==> config.mk <==
export PLATFORM = asap7
export DESIGN_NAME = rob_cmplt_arb
export DESIGN_NICKNAME = d
export VERILOG_FILES = /design/src/rtl/rob_cmplt_arb.sv
export SDC_FILE = /design/constraint.sdc
export NUM_CORES = 1
export LEC_CHECK = 0
export BUFFER_PORTS_ARGS = -buffer_cell BUFx4_ASAP7_75t_R
export CORE_MARGIN = 1
export CORE_UTILIZATION = 40
export CORNER = BC
export DETAILED_ROUTE_END_ITERATION = 8
export PLACE_DENSITY = 0.59
export SLEW_MARGIN = 20
export SYNTH_ARGS = -nofsm -noshare
export SYNTH_HDL_FRONTEND = slang
export SYNTH_SLANG_ARGS = --single-unit
export TNS_END_PERCENT = 1
==> constraint.sdc <==
# times in ps, capacitances in fF
create_clock -name clk -period 366 [get_ports clk]
set_input_delay 36.6 -clock clk [delete_from_list [all_inputs] [get_ports clk]]
set_output_delay 36.6 -clock clk [all_outputs]
set_load 0.5 [all_outputs]
==> src/rtl/rob_cmplt_arb.sv <==
// rtl/rob_cmplt_arb.sv - round-robin completion arbiter feeding the ROB completion port
module rob_cmplt_arb #(
    parameter  int N_REQ    = 6,
    parameter  int GRANTS   = 3,
    parameter  int ELEMENTS = 15,
    localparam int TAG_W    = $clog2(ELEMENTS + 1) + 1,
    localparam int CNT_W    = $clog2(GRANTS + 1)
) (
    input  logic                      clk,
    input  logic                      rst_n,
    input  logic                      flush,
    input  logic [N_REQ-1:0]          req_valid,
    input  logic [N_REQ*TAG_W-1:0]    req_tag,
    output logic [N_REQ-1:0]          req_ready,
    output logic [GRANTS*TAG_W-1:0]   completed,
    output logic [GRANTS-1:0]         cmplt_valid,
    output logic [CNT_W-1:0]          grant_ct
);

    localparam int PTR_W = $clog2(N_REQ);
    // One extra bit so rr_ptr + i never overflows before the wrap subtract.
    localparam int IDX_W = PTR_W + 1;

    logic [PTR_W-1:0] rr_ptr;
    logic [PTR_W-1:0] nxt_ptr;
    logic [PTR_W-1:0] last_idx;
    logic [PTR_W-1:0] idx;
    logic [IDX_W-1:0] idx_w;
    logic [CNT_W-1:0] cnt;
    logic             any_grant;

    logic [TAG_W-1:0] tag_arr  [N_REQ];
    logic [TAG_W-1:0] slot_tag [GRANTS];
    logic [TAG_W-1:0] slot_q   [GRANTS];
    logic [GRANTS-1:0] slot_vld;
    logic [GRANTS-1:0] vld_q;
    logic [CNT_W-1:0]  cnt_q;

    genvar gr;
    generate
        for (gr = 0; gr < N_REQ; gr++) begin : g_unpack
            assign tag_arr[gr] = req_tag[gr*TAG_W +: TAG_W];
        end
        for (gr = 0; gr < GRANTS; gr++) begin : g_pack
            assign completed[gr*TAG_W +: TAG_W] = slot_q[gr];
        end
    endgenerate

    // Walk units in rotating priority order, granting the first GRANTS valid ones
    // and packing their tags into consecutive slots from slot 0.
    always_comb begin
        req_ready = '0;
        slot_vld  = '0;
        cnt       = '0;
        last_idx  = rr_ptr;
        idx_w     = '0;
        idx       = '0;
        for (int k = 0; k < GRANTS; k++) begin
            slot_tag[k] = '0;
        end
        for (int i = 0; i < N_REQ; i++) begin
            idx_w = {1'b0, rr_ptr} + IDX_W'(i);
            if (idx_w >= IDX_W'(N_REQ)) begin
                idx_w = idx_w - IDX_W'(N_REQ);
            end
            idx = idx_w[PTR_W-1:0];
            if (!flush && req_valid[idx] && (cnt < CNT_W'(GRANTS))) begin
                req_ready[idx] = 1'b1;
                slot_tag[cnt]  = tag_arr[idx];
                slot_vld[cnt]  = 1'b1;
                cnt            = cnt + CNT_W'(1);
                last_idx       = idx;
            end
        end
        any_grant = (cnt != '0);
        nxt_ptr   = (last_idx == PTR_W'(N_REQ - 1)) ? '0 : last_idx + PTR_W'(1);
    end

    // Register the packed slots for the ROB bus and advance the pointer past the last grant.
    always_ff @(posedge clk or negedge rst_n) begin
        if (!rst_n) begin
            rr_ptr <= '0;
            vld_q  <= '0;
            cnt_q  <= '0;
            for (int k = 0; k < GRANTS; k++) begin
                slot_q[k] <= '0;
            end
        end else begin
            vld_q <= slot_vld;
            cnt_q <= cnt;
            for (int k = 0; k < GRANTS; k++) begin
                slot_q[k] <= slot_tag[k];
            end
            if (any_grant) begin
                rr_ptr <= nxt_ptr;
            end
        end
    end

    assign cmplt_valid = vld_q;
    assign grant_ct    = cnt_q;

endmodule

# Yosys cells after proc, flatten, opt, wreduce, memory -nomap -nowiden
# Cells that the tools add are included.
[word_totals]
reg_bits = 23
inputBits = 39
output_inout_bits = 26
elab_cells = 227
[op_classes]
n_addsub = 17
magnitude_cmp = 49
eq_ne = 1
muxes = 104
bitwise_logic = 21
reduce_logical = 29
[op_table]
columns = ["op", "count"]
rows = [
  ["5-bit binary-select mux with 3-bit select", 6],
  ["5-bit two-way mux", 18],
  ["15-bit bitwise mux", 5],
  ["15-bit two-way mux", 5],
  ["3-bit two-way mux", 18],
  ["5-bit demux with 2-bit select", 5],
  ["6-bit two-way mux", 6],
  ["6-bit bitwise OR", 5],
  ["1-bit logical AND", 27],
  ["4-bit greater-or-equal comparator (second input constant)", 6],
  ["3-bit by 4-bit less-than comparator with 1-bit output (second input constant)", 6],
  ["3-bit NOT with 4-bit output", 6],
  ["4-bit by 3-bit greater-or-equal comparator with 1-bit output (second input constant)", 5],
  ["1-bit two-way mux", 19],
  ["1-bit binary-select mux with 3-bit select", 6],
  ["1-bit demux with 3-bit select", 6],
  ["3-bit by 1-bit greater-or-equal comparator with 1-bit output (second input constant)", 6],
  ["3-bit greater-or-equal comparator (second input constant)", 6],
  ["3-bit subtractor (second input constant)", 6],
  ["2-bit by 3-bit less-than comparator with 1-bit output (second input constant)", 5],
  ["3-bit by 1-bit less-than comparator with 1-bit output (second input constant)", 5],
  ["2-bit NOT with 3-bit output", 5],
  ["3-bit bitwise OR", 4],
  ["2-bit by 1-bit adder with 2-bit output (second input constant)", 5],
  ["other kinds (12)", 30],
]

# Logic depth before layout (Yosys ltp)
# Gate-level depths: netlist of run 1.
[depth]
depth_word = 25
depth_mapped = 13

# Worst setup path before layout of run 1
# OpenSTA, ideal clock, no wires.
[synth_timing]
path_type = "reg-to-output"
from = "reg rr_ptr[1]"
to = "out req_ready[4]"
arrival_time_ps = 312.2
required_ps = 329.4
path_slack_ps = 17.2
stages_incl_launch_ff = 12
path_buffers = 1
cell_sequence = "DFFASRHQNx1 > BUFx3 > OR3x2 > NAND2x2 > OA31x2 > XNOR2x2 > XNOR2x2 > AO211x2 > NAND2x1 > OA21x2 > AOI21x1 > OA21x2"
[synth_via]
elab_chain_len = 21
word_cells_on_any_way = 101
classes_between = "15 x add/sub; 23 x order compare; 41 x mux; 5 x bitwise; 17 x reduce/logical"
[synth_rtl]
columns = ["element", "line_no", "source"]
rows = [
  ["start, declared", "24", "logic [PTR_W-1:0] rr_ptr;"],
  ["start signal, assigned", "95", "rr_ptr <= nxt_ptr;"],
  ["3-bit subtractor / 3-bit greater-or-equal comparator (equally long branches)", "64, 63", ""],
  ["3-bit two-way mux", "63", "if (idx_w >= IDX_W'(N_REQ)) begin"],
  ["1-bit binary-select mux with 3-bit select", "67", "if (!flush && req_valid[idx] && (cnt < CNT_W'(GRANTS))) begin"],
  ["1-bit two-way mux (implied by the code)", "67", ""],
  ["1-bit logical AND", "67", ""],
  ["1-bit two-way mux", "67", ""],
  ["2-bit less-than comparator", "67", ""],
  ["1-bit logical AND", "67", ""],
  ["[5 not listed]", "-", ""],
  ["1-bit logical AND", "67", ""],
  ["2-bit two-way mux", "67", ""],
  ["2-bit less-than comparator", "67", ""],
  ["1-bit logical AND", "67", ""],
  ["2-bit two-way mux", "67", ""],
  ["2-bit less-than comparator", "67", ""],
  ["1-bit logical AND", "67", ""],
  ["6-bit two-way mux (*)", "67", ""],
  ["end, declared", "14", "output logic [N_REQ-1:0] req_ready,"],
]
# Every way passes the cells marked *; elsewhere a longest branch is shown, timed or not. The select of a mux whose other input is x is not followed.

# Worst setup path in the final report of run 1
[layout_timing]
from = "reg rr_ptr[2]"
to = "out req_ready[2]"
# The elaborated chain is that of the path after synthesis.

==> reports/summary.md, run 1 <==
Using the TritonRoute via totals, the vias-per-cell ratio works out to 7.37. For the finished layout, the period the worst path requires is 400 ps. The maximum achievable frequency came out at 2500 MHz.

The run finished, with violations left. Across the run, the number of max-cap violations was 0. The via count of the first global-routing pass was 4846; the measured slew at the worst slew-check pin was 114 ps. The final layout contains routed wiring with a total length of 1.51 mm. The first global-routing pass estimated 2.41 mm of wire. The number of placed instances, taps included, is 699. Of all flip-flops after synthesis, the portion carrying an async set or reset was 100%. No sink is reached through more buffers than the 2 on the longest clock path.

The share of the Yosys chip area taken by registers is 14.2%. Synthesis inferred 22 register bits. For the total number of yosys warnings, the log shows 1. The number of setup violations in the final report is 6, and the detailed-placement wirelength estimate is 1.20 mm.

The run gives 0 as the number of max-slew violations in the final report. The predominant post-synthesis flop cell is DFFASRHQNx1_ASAP7_75t_R. For the initial core utilization, the log shows 40.9%.

The I/O pin total was 65. The tools report the worst path setup slack after routing as -33.8 ps. Row generation in the floorplan step produced 44 rows. The detailed router finished its first iteration with 104 violations. The number of hold violations in the final report came out at 0.

The number of buffers inserted for hold repair after clock tree synthesis was 0. The count of input and output buffers is 64. In this run the tightest slew margin relative to its limit is 64.2%. The cell area after synthesis is 58.5 sq um.

On the final layout, the worst hold slack is 2.02 ps. For the final database, setup skew stands at 2.23 ps. For this run, design rule violations remaining after detail routing come to 0. Of the cells placed in the final design, the portion with a size suffix greater than 1 is 48.5%. At the end of the flow, the number of nets in the layout was 677. Routability-driven placement finished with a final weighted congestion of 0.562. The tools report the clock latency of the later-clocked register in the worst-skew pair as 39 ps. The chip height is 14.1 microns, and the total iterations of the first detailed-routing run is 4. In the post-synthesis netlist, the biggest area contributors are DFFASRHQNx1_ASAP7_75t_R, AND2x2_ASAP7_75t_R, AO21x1_ASAP7_75t_R. By area, the combinational part of the netlist is dominated by compound AO/OA/AOI/OAI gates. In this run, CTS created clock tree buffers numbering 3.

Detailed routing inserted a total of 5346 vias. The XOR/XNOR share of the synthesized area works out to 1.94%. The min-delay analysis places its worst path in the category input pin to asynchronous set/reset pin. After Yosys synthesis, full adders, half adders and majority gates account for 0% of the synthesized area. The layout filler cell count is 811. The placeable core region was 143 sq um. The wire length per cell was 2.08 microns. The worst setup path is of the register to output pin kind.

The synthesized netlist devotes 44.2% of its cell area to compound gates. The worst setup path is captured at an output pin. Antenna diode count: 0.

The post-synthesis simple-gate area fraction was 32.0%; the worst endpoint data arrival time was 363 ps. Relative to the synthesized area, the layout overhead comes to 23.4%. The total negative slack for setup checks came out at -167 ps. The cell count after synthesis came out at 523. In the synthesized netlist, the cells that appear most often are AND2x2_ASAP7_75t_R, AO21x1_ASAP7_75t_R, NAND2x1_ASAP7_75t_R. The die outline area is 199 sq um, and the CTS clock-pin slew for the worst setup and hold paths is 17 ps. Along the worst path, the maximum fanout reaches 8. The cell at the root of the clock tree was BUFx4_ASAP7_75t_R.

At the worst endpoint, the required time is 329 ps. For the global-route congestion overflow total, the log shows 0. After the flow finishes, the layout carries non-filler instances totaling 725.

The remaining antenna violation count is 0, and the end-of-flow core utilization is 50.5%. After synthesis, the mean cell area works out to 0.112 sq um. Counting distinct cell types in the post-synthesis netlist gives 43. The die is 14.1 microns wide. For this design, the sink count on the clock tree is 22.

TritonCTS built the clock tree. For this run, the total global-route usage over all layers was measured as 9.30%. The largest net degree at the start of global routing was 48.

The final reports fail on negative setup slack. In the finished design, the share of the clock period the worst path needs comes to 109%. The H-tree depth was 1; the fraction of post-synthesis cell area in the top cell type by area was 14.2%. Startpoint type of the worst setup path: a register. Setup repair after global routing could not meet its margin everywhere. The cell taking the most area after synthesis is DFFASRHQNx1_ASAP7_75t_R.
-- logic make-up after synthesis --
group           Yosys count
compound gates          217
xor+xnor                  7
buf+inv                  72
flops                    22
other cells               1
simple gates            204
-- routing by layer --
layer,vias up,global-route usage [%],part of all wire [%],routed length (microns)
M7,-,0,0,0
M6,0,0,0,0
M5,0,1.48,1.9,28
M4,35,2.14,9.6,145
M3,341,18.6,48,719
M2,2878,22.7,41,611
M1,2092,-,-,-
-- cells in the final DEF (no fill, tap or decap), types with 12 or more instances in the layout --
cell / n
OR2x2_ASAP7_75t_R: 20
OA211x2_ASAP7_75t_R: 14
DFFASRHQNx1_ASAP7_75t_R: 22
AND3x1_ASAP7_75t_R: 12
BUFx4_ASAP7_75t_R: 64
BUFx3_ASAP7_75t_R: 55
OAI21x1_ASAP7_75t_R: 21
OR3x1_ASAP7_75t_R: 20
NOR2x1_ASAP7_75t_R: 23
TIEHIx1_ASAP7_75t_R: 22
OA222x2_ASAP7_75t_R: 15
NAND2x1_ASAP7_75t_R: 43
AND2x2_ASAP7_75t_R: 61
AOI21x1_ASAP7_75t_R: 27
INVx1_ASAP7_75t_R: 33
OA21x2_ASAP7_75t_R: 37
AO21x1_ASAP7_75t_R: 61
-- final timing paths --
check	slack, ps	to	depth (start not counted)	start
max	-34	req_ready[2]	14	rr_ptr[2]$_DFFE_PN0P_
min	2	completed[7]$_DFF_PN0_	1	rst_n
max reg2reg	3	rr_ptr[1]$_DFFE_PN0P_	14	rr_ptr[1]$_DFFE_PN0P_
min reg2reg	65	rr_ptr[2]$_DFFE_PN0P_	3	rr_ptr[2]$_DFFE_PN0P_
max in group asynchronous	353	completed[4]$_DFF_PN0_	1	rst_n
min in group clk	36	completed[10]$_DFF_PN0_	4	req_tag[25]
-- state kept, by name, indices dropped and copies added (netlist names) --
name and flops:
cmplt_valid 3, completed 15, grant_ct 1, rr_ptr 3
-- timing repair --
action,in CTS,in global routing
endpoints found under the setup margin,6,10
gates resized for setup,3,7
pin swaps,7,6
setup buffers,19,3
cloned,0,0
endpoints found under the hold margin,0,0
-- final cells by class --
| cell class | instances | area, sq um | share of cell area [%] |
|---|---|---|---|
| Clock buffer | 4 | 0.481 | 0.666 |
| Inverter | 36 | 1.63 | 2.26 |
| Multi-Input combinational cell | 428 | 45.9 | 63.6 |
| Sequential cell | 22 | 8.34 | 11.5 |
| Tap cell | 88 | 2.57 | 3.55 |
| Tie cell | 22 | 0.962 | 1.33 |
| Timing Repair Buffer | 125 | 12.3 | 17.0 |
-- stage by stage --
step / area [sq um] / worst slack (ps)
5_1_grt: 72.2 / -41.7
3_3_place_gp: 69.5 / 1.44
4_1_cts: 71.7 / -31.0
2_1_floorplan: 59.5 / 17.2
6_report: 72.2 / -33.8
3_5_place_dp: 69.5 / -2.35
-- critical path, stage by stage, from the launching register on --
cell and delay, ps:
DFFASRHQNx1_ASAP7_75t_R 44, BUFx6f_ASAP7_75t_R 19, XNOR2x1_ASAP7_75t_R 24, BUFx3_ASAP7_75t_R 24
NAND2x2_ASAP7_75t_R 9, AND3x1_ASAP7_75t_R 19, OA31x2_ASAP7_75t_R 22, XNOR2x2_ASAP7_75t_R 25
XNOR2x2_ASAP7_75t_R 22, AO211x2_ASAP7_75t_R 32, AND3x4_ASAP7_75t_R 23, AOI211x1_ASAP7_75t_R 8
OR3x1_ASAP7_75t_R 25, OAI21x1_ASAP7_75t_R 7, BUFx4f_ASAP7_75t_R 16
Power of run 1 is not shown: default switching activity piles up to over one toggle a cycle in this logic, so the estimate is an artifact.
==> run 2, diff against run 1 <==
- ABC_AREA: unset -> 1
==> reports/summary.md, run 2 <==
The I/O pin total came out at 65 (unchanged). The fraction of post-synthesis cell area in the top cell type by area was 14.7% (was 14.2%); the total CTS buffers was 3 (unchanged). The count of placed standard cells including taps came out at 718 (was 699). The tools report the worst endpoint data arrival time as 362 ps (was 363 ps). The tools report the kind of end point of the critical path as an output pin (unchanged).

The logs give 1 (unchanged) for the total number of yosys warnings and 750 (was 725) for the count of non-filler cells in the finished layout. The highest net fanout along the worst path was 7 (was 8). The total buffers and inverters traversed by the critical path was 5 (was 3); the number of hold violations in the final report was 0 (unchanged). The final period demand of the worst path was 399 ps (was 400 ps); the count of nets after finishing was 704 (was 677). The run gives 1.99 ps (was -2.35 ps) as the setup slack at placement. The synthesized area per cell was 0.109 sq um (was 0.112 sq um); the via count of the first global-routing pass was 4741 (was 4846). The proportion of synthesized flip-flops having asynchronous set or reset was 100% (unchanged).

The detailed-placement wirelength estimate came out at 1.22 mm (was 1.20 mm). Violations in the final reports: negative setup slack (unchanged). The clock latency of the later-clocked register in the worst-skew pair was 41 ps (was 39 ps).

The final worst-path cycle share works out to 109% (about the same). The family with the most delay on the worst path was compound AO/OA/AOI/OAI gates (was simple AND/OR/NAND/NOR gates). The die outline area was 193 sq um (was 199 sq um). The area added between synthesis and finish works out to 28.5% (was 23.4%). Synth area leaders: DFFASRHQNx1_ASAP7_75t_R, OAI21x1_ASAP7_75t_R, AOI21x1_ASAP7_75t_R (was DFFASRHQNx1_ASAP7_75t_R, AND2x2_ASAP7_75t_R, AO21x1_ASAP7_75t_R). The run gives -32.6 ps (was -33.8 ps) as the worst path setup slack after routing. The global-route congestion overflow total was 0 (unchanged); the remaining antenna violation count was 0 (unchanged). Largest stage delay on the critical path: 58 ps (was 44 ps). The measured slew at the worst slew-check pin is 82.4 ps (was 114 ps), and the first-iteration detailed-routing DRC count is 124 (was 104). The tools report the maximum buffer depth of the clock tree as 2 (unchanged).

Setup repair after global routing could not meet its margin everywhere. The total routed wirelength was 1.43 mm (was 1.51 mm). The flip-flop count of the largest register, all copies and words added was 15 (unchanged); the post-detailed-route DRC marker count was 0 (unchanged). The layout filler cell count was 778 (was 811); the placeable core region was 137 sq um (was 143 sq um). The relative slew slack is 74.3% (was 64.2%).

The logs give 6 (unchanged) for the number of setup violations in the final report and 0.602 (was 0.562) for the placer's final routability congestion estimate. The count of input and output buffers is 64 (unchanged), and the number of distinct standard cells referenced by the synthesized netlist is 35 (was 43). The CTS clock-pin slew for the worst setup and hold paths came out at 22 ps (was 17 ps). Maximum achievable frequency: 2510 MHz (was 2500 MHz). For the worst hold slack, the log shows 9.95 ps (was 2.02 ps). Cell taking the most area after synthesis: DFFASRHQNx1_ASAP7_75t_R (unchanged). The run gives 329 ps (about the same) as the endpoint required time on the critical path.

The run gives 5093 (was 5346) as the count of vias placed by the detailed router. Startpoint type of the worst setup path: a register (unchanged). Fraction of layout instances using a drive strength above 1: 40.4% (was 48.5%). The flow ran to the end, but the final reports show violations.

Top cells by instance count after synthesis: INVx1_ASAP7_75t_R, AO21x1_ASAP7_75t_R, NAND2x1_ASAP7_75t_R (was AND2x2_ASAP7_75t_R, AO21x1_ASAP7_75t_R, NAND2x1_ASAP7_75t_R). The number of vias per cell works out to 6.79 (was 7.37). The logs give 56.6 sq um (was 58.5 sq um) for the cell area after synthesis and 3.35 ps (was 2.23 ps) for the worst-case clock skew. The largest net degree at the start of global routing is 42 (was 48), and the logic depth of the worst path, buffers included is 16 (was 14).

The cell at the root of the clock tree is BUFx4_ASAP7_75t_R (unchanged). The run gives 53.0% (was 50.5%) as the end-of-flow core utilization. The count of maximum capacitance violations is 0 (unchanged). The cell at the slowest stage of the critical path is DFFASRHQNx1_ASAP7_75t_R (unchanged). The kind of critical path is register to output pin (unchanged).

Among all cell types in the netlist, the one instantiated most often is INVx1_ASAP7_75t_R. The logs give 4 (unchanged) for the total iterations of the first detailed-routing run and 1 (unchanged) for the H-tree depth. Global routing usage summed across all routing layers: 9.06% (was 9.30%).

The wire length per cell came out at 1.91 microns (was 2.08 microns). Leading cell type in the layout, fill and taps excluded: BUFx3_ASAP7_75t_R (was BUFx4_ASAP7_75t_R). The depth of the worst register-to-register path works out to 19 (was 14).

Antenna diode count: 0 (unchanged). The initial core utilization is 41.3% (was 40.9%). Highest-count cells in the layout ignoring fill and taps: BUFx3_ASAP7_75t_R, BUFx4_ASAP7_75t_R, INVx1_ASAP7_75t_R, AO21x1_ASAP7_75t_R, NAND2x1_ASAP7_75t_R (was BUFx4_ASAP7_75t_R, AND2x2_ASAP7_75t_R, AO21x1_ASAP7_75t_R, BUFx3_ASAP7_75t_R, NAND2x1_ASAP7_75t_R). The register bit total from synthesis works out to 22 (unchanged). Class of the tightest hold or removal check: input pin to asynchronous set/reset pin (unchanged). The chip height came out at 13.9 microns (was 14.1 microns).

The number of max-slew violations in the final report was 0 (unchanged); the number of rows in the core area was 43 (was 44). The sink count of the clock tree was 22 (unchanged). The global-route wire length before repair is 2.31 mm (was 2.41 mm), and the die extent in x is 13.9 microns (was 14.1 microns). For the post-synthesis sequential area ratio, the log shows 14.7% (was 14.2%). For the synthesized netlist cell count, the log shows 522 (was 523).

Predominant post-synthesis flop cell: DFFASRHQNx1_ASAP7_75t_R (unchanged). Crit path cell chain: BUFx3, AND2x4, AO21x2, NAND2x1, AOI21x1, INVx3, NOR2x2, BUFx6f, AOI21x1, BUFx3, OAI21x1, NOR2x1, OAI21x1, NAND2x1, AO221x1, BUFx4 (was BUFx6f, XNOR2x1, BUFx3, NAND2x2, AND3x1, OA31x2, XNOR2x2, XNOR2x2, AO211x2, AND3x4, AOI211x1, OR3x1, OAI21x1, BUFx4f). TritonCTS built the clock tree.
[run 2: cell count changes after synthesis, moves of 9 or more]
cell | before | now
AO221x1_ASAP7_75t_R | 5 | 18
OA211x2_ASAP7_75t_R | 14 | 1
BUFx2_ASAP7_75t_R | 29 | 17
OA21x2_ASAP7_75t_R | 37 | 28
INVx1_ASAP7_75t_R | 34 | 67
AOI21x1_ASAP7_75t_R | 27 | 41
OA222x2_ASAP7_75t_R | 15 | 0
OAI21x1_ASAP7_75t_R | 21 | 44
OR2x2_ASAP7_75t_R | 20 | 1
NOR2x1_ASAP7_75t_R | 23 | 38
OR3x1_ASAP7_75t_R | 21 | 0
AND2x2_ASAP7_75t_R | 61 | 40
[run 2: repair_timing]
action | in CTS | in global routing
setup endpoints to repair | 6 | 8
hold buffers | 1 | 0
setup buffers | 17 | 9
cloned | 1 | 0
gates resized for setup | 16 | 10
hold endpoints to repair | 4 | 0
pin swaps | 20 | 20
[run 2: worst register-to-register path, delay by kind of cell (launching register included)]
family | cells | stage delay, ps
and+or+nand+nor | 5 | 75
DFF | 1 | 58
AOI/OAI and AO/OA | 8 | 111
buffers and inverters | 6 | 104
[run 2: metrics by stage]
stage	TNS, ps	cell area (sq um)
3_5_place_dp	0	68.8
4_1_cts	-150	71.6
6_report	-179	72.8
2_1_floorplan	0	57.6
3_3_place_gp	0	68.8
5_1_grt	-260	72.8
[run 2: worst paths after layout]
check                                      start                     end  slack, ps
max                        rr_ptr[0]$_DFFE_PN0P_            req_ready[5]        -33
min                                        rst_n   rr_ptr[1]$_DFFE_PN0P_         10
max reg2reg                rr_ptr[0]$_DFFE_PN0P_   rr_ptr[2]$_DFFE_PN0P_          6
min reg2reg                rr_ptr[2]$_DFFE_PN0P_   rr_ptr[2]$_DFFE_PN0P_         68
max in group asynchronous                  rst_n  completed[4]$_DFF_PN0_        342
min in group clk                     req_tag[21]  completed[1]$_DFF_PN0_         43
[run 2: logic make-up after synthesis]
logic type	count (synthesis)	synth area share, %
and+or+nand+nor	171	28.6
other	1	0.0772
DFF	22	14.7
buffers and inverters	104	11.1
AOI/OAI and AO/OA	219	44.0
xor gates and xnor gates	5	1.47
[run 2: per-layer routing]
layer | routed length, microns | up-vias | GRT usage, %
M7 | 0 | - | 0
M6 | 0 | 0 | 0
M5 | 21 | 0 | 1.24
M4 | 142 | 21 | 2.15
M3 | 688 | 283 | 18.3
M2 | 578 | 2741 | 22.1
M1 | - | 2048 | -
[run 2: final cells by class]
| type | count | area (sq um) | share of cell area [%] |
|---|---|---|---|
| multi-input cells | 395 | 42.8 | 58.8 |
| clock buffers | 3 | 0.306 | 0.421 |
| repair buffers | 144 | 14.1 | 19.4 |
| clock inverters | 1 | 0.0729 | 0.100 |
| well taps | 86 | 2.51 | 3.44 |
| tie cells | 22 | 0.962 | 1.32 |
| flip-flops and latches | 22 | 8.34 | 11.5 |
| inverters | 77 | 3.73 | 5.13 |
Power of run 2 is left out for the same reason.
==> run 3, diff against run 2 <==
--- a/config.mk
+++ b/config.mk
@@ -9,8 +9,8 @@
 export BUFFER_PORTS_ARGS = -buffer_cell BUFx4_ASAP7_75t_R
 export CORE_MARGIN = 1
-export CORE_UTILIZATION = 40
+export CORE_UTILIZATION = 50
 export CORNER = BC
 export DETAILED_ROUTE_END_ITERATION = 8
-export PLACE_DENSITY = 0.59
+export PLACE_DENSITY = 0.71
 export SLEW_MARGIN = 20
 export SYNTH_ARGS = -nofsm -noshare
==> constraint.sdc (replaced) <==
# times in ps, capacitances in fF
create_clock -name clk -period 366 [get_ports clk]
set_input_delay 36.6 -clock clk [delete_from_list [all_inputs] [get_ports clk]]
set_output_delay 36.6 -clock clk [all_outputs]
set_load 2 [all_outputs]
==> reports/summary.md, run 3 (same netlist as run 2, synthesis figures left out) <==
The highest net fanout along the worst path is 8 (was 7), and the post-detailed-route DRC marker count is 0 (unchanged). TritonCTS built the clock tree. For the maximum buffer depth of the clock tree, the log shows 2 (unchanged). The run gives 39 ps (was 41 ps) as the clock latency of the later-clocked register in the worst-skew pair.

The run gives 0 (unchanged) as the count of maximum capacitance violations. Cell at the root of the clock tree: BUFx2_ASAP7_75t_R (was BUFx4_ASAP7_75t_R). The cell at the slowest stage of the critical path was DFFASRHQNx1_ASAP7_75t_R (unchanged). The start of the worst register-to-register path was rr_ptr[0]$_DFFE_PN0P_ (unchanged).

The fraction of layout instances using a drive strength above 1 was 39.1% (was 40.4%). The CTS clock-pin slew for the worst setup and hold paths is 32 ps (was 22 ps). For the global-route wire length before repair, the log shows 2.25 mm (was 2.31 mm).

The die outline area was 160 sq um (was 193 sq um). The critical register-to-register path endpoint is rr_ptr[1]$_DFFE_PN0P_ (was rr_ptr[2]$_DFFE_PN0P_). The die extent in x was 12.6 microns (was 13.9 microns). Sink count of the clock tree: 22 (unchanged). The final worst-path cycle share came out at 108% (was 109%). The placer's final routability congestion estimate is 0.618 (was 0.602). The flip-flop count of the largest register, all copies and words added came out at 15 (unchanged). The final period demand of the worst path was 394 ps (was 399 ps); the number of setup violations in the final report was 6 (unchanged). By instance count, the cell type seen most on the critical path is AOI21x1_ASAP7_75t_R.

The run gives 1.39 mm (was 1.43 mm) as the total routed wirelength. The tools report the setup slack at placement as 5.83 ps (was 1.99 ps). The global-route congestion overflow total was 0 (unchanged). The detailed-placement wirelength estimate is 1.17 mm (was 1.22 mm). Violations in the final reports: negative setup slack (unchanged). Setup repair after global routing could not meet its margin everywhere. The run gives 5117 (was 5093) as the count of vias placed by the detailed router.

The initial core utilization is 50.8% (was 41.3%), and the number of vias per cell is 6.91 (was 6.79). The logs give 71.7 sq um (was 72.8 sq um) for the post-route standard cell area excluding fillers and 74.4% (was 74.3%) for the relative slew slack. The flow ran to the end, but the final reports show violations.

The run gives 357 ps (was 362 ps) as the worst endpoint data arrival time. Class of the tightest hold or removal check: input pin to asynchronous set/reset pin (unchanged). Depth of the worst register-to-register path: 18 (was 19). The maximum achievable frequency was 2540 MHz (was 2510 MHz).

The leading cell type in the layout, fill and taps excluded is BUFx3_ASAP7_75t_R (unchanged). Via count of the first global-routing pass: 4721 (was 4741). Crit path cell chain: BUFx6f, XOR2x2, OAI21x1, NAND2x1, AOI21x1, NOR2x2, BUFx3, AOI21x1, INVx2, NOR2x2, AOI21x1, NOR2x1, AND2x2, INVx1, AND3x2, OAI21x1, BUFx4f (was BUFx3, AND2x4, AO21x2, NAND2x1, AOI21x1, INVx3, NOR2x2, BUFx6f, AOI21x1, BUFx3, OAI21x1, NOR2x1, OAI21x1, NAND2x1, AO221x1, BUFx4). The wire length per cell is 1.87 microns (was 1.91 microns). The reg2reg setup slack is 5 ps (was 6 ps), and the total CTS buffers is 3 (unchanged). The largest net degree at the start of global routing came out at 42 (unchanged). The tools report the count of nets after finishing as 702 (was 704). The H-tree depth is 1 (unchanged), and the total iterations of the first detailed-routing run is 4 (unchanged).

The area added between synthesis and finish is 26.5% (was 28.5%), and the first-iteration detailed-routing DRC count is 93 (was 124). The number of max-slew violations in the final report was 0 (unchanged). The run gives 0 (unchanged) as the remaining antenna violation count. The global routing usage summed across all routing layers is 10.4% (was 9.06%). The tools report the worst path setup slack after routing as -27.7 ps (was -32.6 ps). Highest-count cells in the layout ignoring fill and taps: BUFx3_ASAP7_75t_R, INVx1_ASAP7_75t_R, BUFx4_ASAP7_75t_R, AO21x1_ASAP7_75t_R, NAND2x1_ASAP7_75t_R (was BUFx3_ASAP7_75t_R, BUFx4_ASAP7_75t_R, INVx1_ASAP7_75t_R, AO21x1_ASAP7_75t_R, NAND2x1_ASAP7_75t_R). The number of hold violations in the final report is 0 (unchanged), and the worst-case clock skew is 5.20 ps (was 3.35 ps). The tools report the endpoint required time on the critical path as 329 ps (about the same). The tools report the kind of end point of the critical path as an output pin (unchanged). The tools report the last element of the critical path as req_ready[2] (was req_ready[5]). The antenna diode count is 0 (unchanged).

The count of input and output buffers came out at 64 (unchanged). The tools report the number of rows in the core area as 39 (was 43). The kind of critical path was register to output pin (unchanged). The tools report the I/O pin total as 65 (unchanged). The measured slew at the worst slew-check pin came out at 81.8 ps (was 82.4 ps).

Largest stage delay on the critical path: 58 ps (about the same). Beginning of the critical path: rr_ptr[0]$_DFFE_PN0P_ (unchanged). Instance area at placement: 68.1 sq um (was 68.8 sq um). The chip height is 12.6 microns (was 13.9 microns).

The run gives 111 sq um (was 137 sq um) as the placeable core region. The tools report the startpoint type of the worst setup path as a register (unchanged).
-- run 3: worst min-delay path by stage --
stage                                     endpoint  depth (start not counted)  slack [ps]  start
after CTS                    rr_ptr[1]$_DFFE_PN0P_                          2          10  rst_n
after floorplan           cmplt_valid[0]$_DFF_PN0_                          0          20  rst_n
after global routing         rr_ptr[1]$_DFFE_PN0P_                          2          10  rst_n
after detailed placement     rr_ptr[1]$_DFFE_PN0P_                          1          45  rst_n
after global placement       rr_ptr[1]$_DFFE_PN0P_                          1          45  rst_n
final                        rr_ptr[1]$_DFFE_PN0P_                          2          10  rst_n
-- run 3: cell type report --
| class | count | area [sq um] |
|---|---|---|
| repair buffers | 142 | 13.8 |
| fillers | 609 | 39.8 |
| flip-flops and latches | 22 | 8.34 |
| multi-input cells | 395 | 42.3 |
| clock buffers | 3 | 0.219 |
| well taps | 78 | 2.27 |
| inverters | 77 | 3.67 |
| tie cells | 22 | 0.962 |
| clock inverters | 1 | 0.0729 |
-- run 3: critical path, delay by kind of cell, from the launching register on --
family	cells	cell delay, ps
AO/OA/AOI/OAI	5	63
buffers and inverters	5	71
XOR/XNOR	1	29
flip-flops	1	58
AND/OR/NAND/NOR	6	92
-- run 3: through the flow --
step / hold slack (ps) / utilization (%) / cells / TNS, ps
floorplan: 19.7 / - / 543 / 0
global placement: 44.9 / 61.1 / 705 / 0
detailed placement: 45.0 / 61.1 / 705 / 0
CTS: 10.3 / 63.5 / 732 / -133
global route: 10.4 / 64.3 / 740 / -229
finish: 10.1 / 64.3 / 740 / -151
-- run 3: layer usage --
layer  wire (microns)  track usage [%]
M2                507             25.0
M3                687             21.6
M4                168             2.59
M5                 23             1.22
M6                  0                0
M7                  0                0
-- run 3: repair_timing --
action,in CTS,in global routing
pin swaps,22,17
hold buffers,1,0
setup endpoints to repair,6,10
hold endpoints to repair,6,0
cloned,0,0
setup buffers,22,8
gates resized for setup,9,6
Power of run 3 is left out for the same reason.
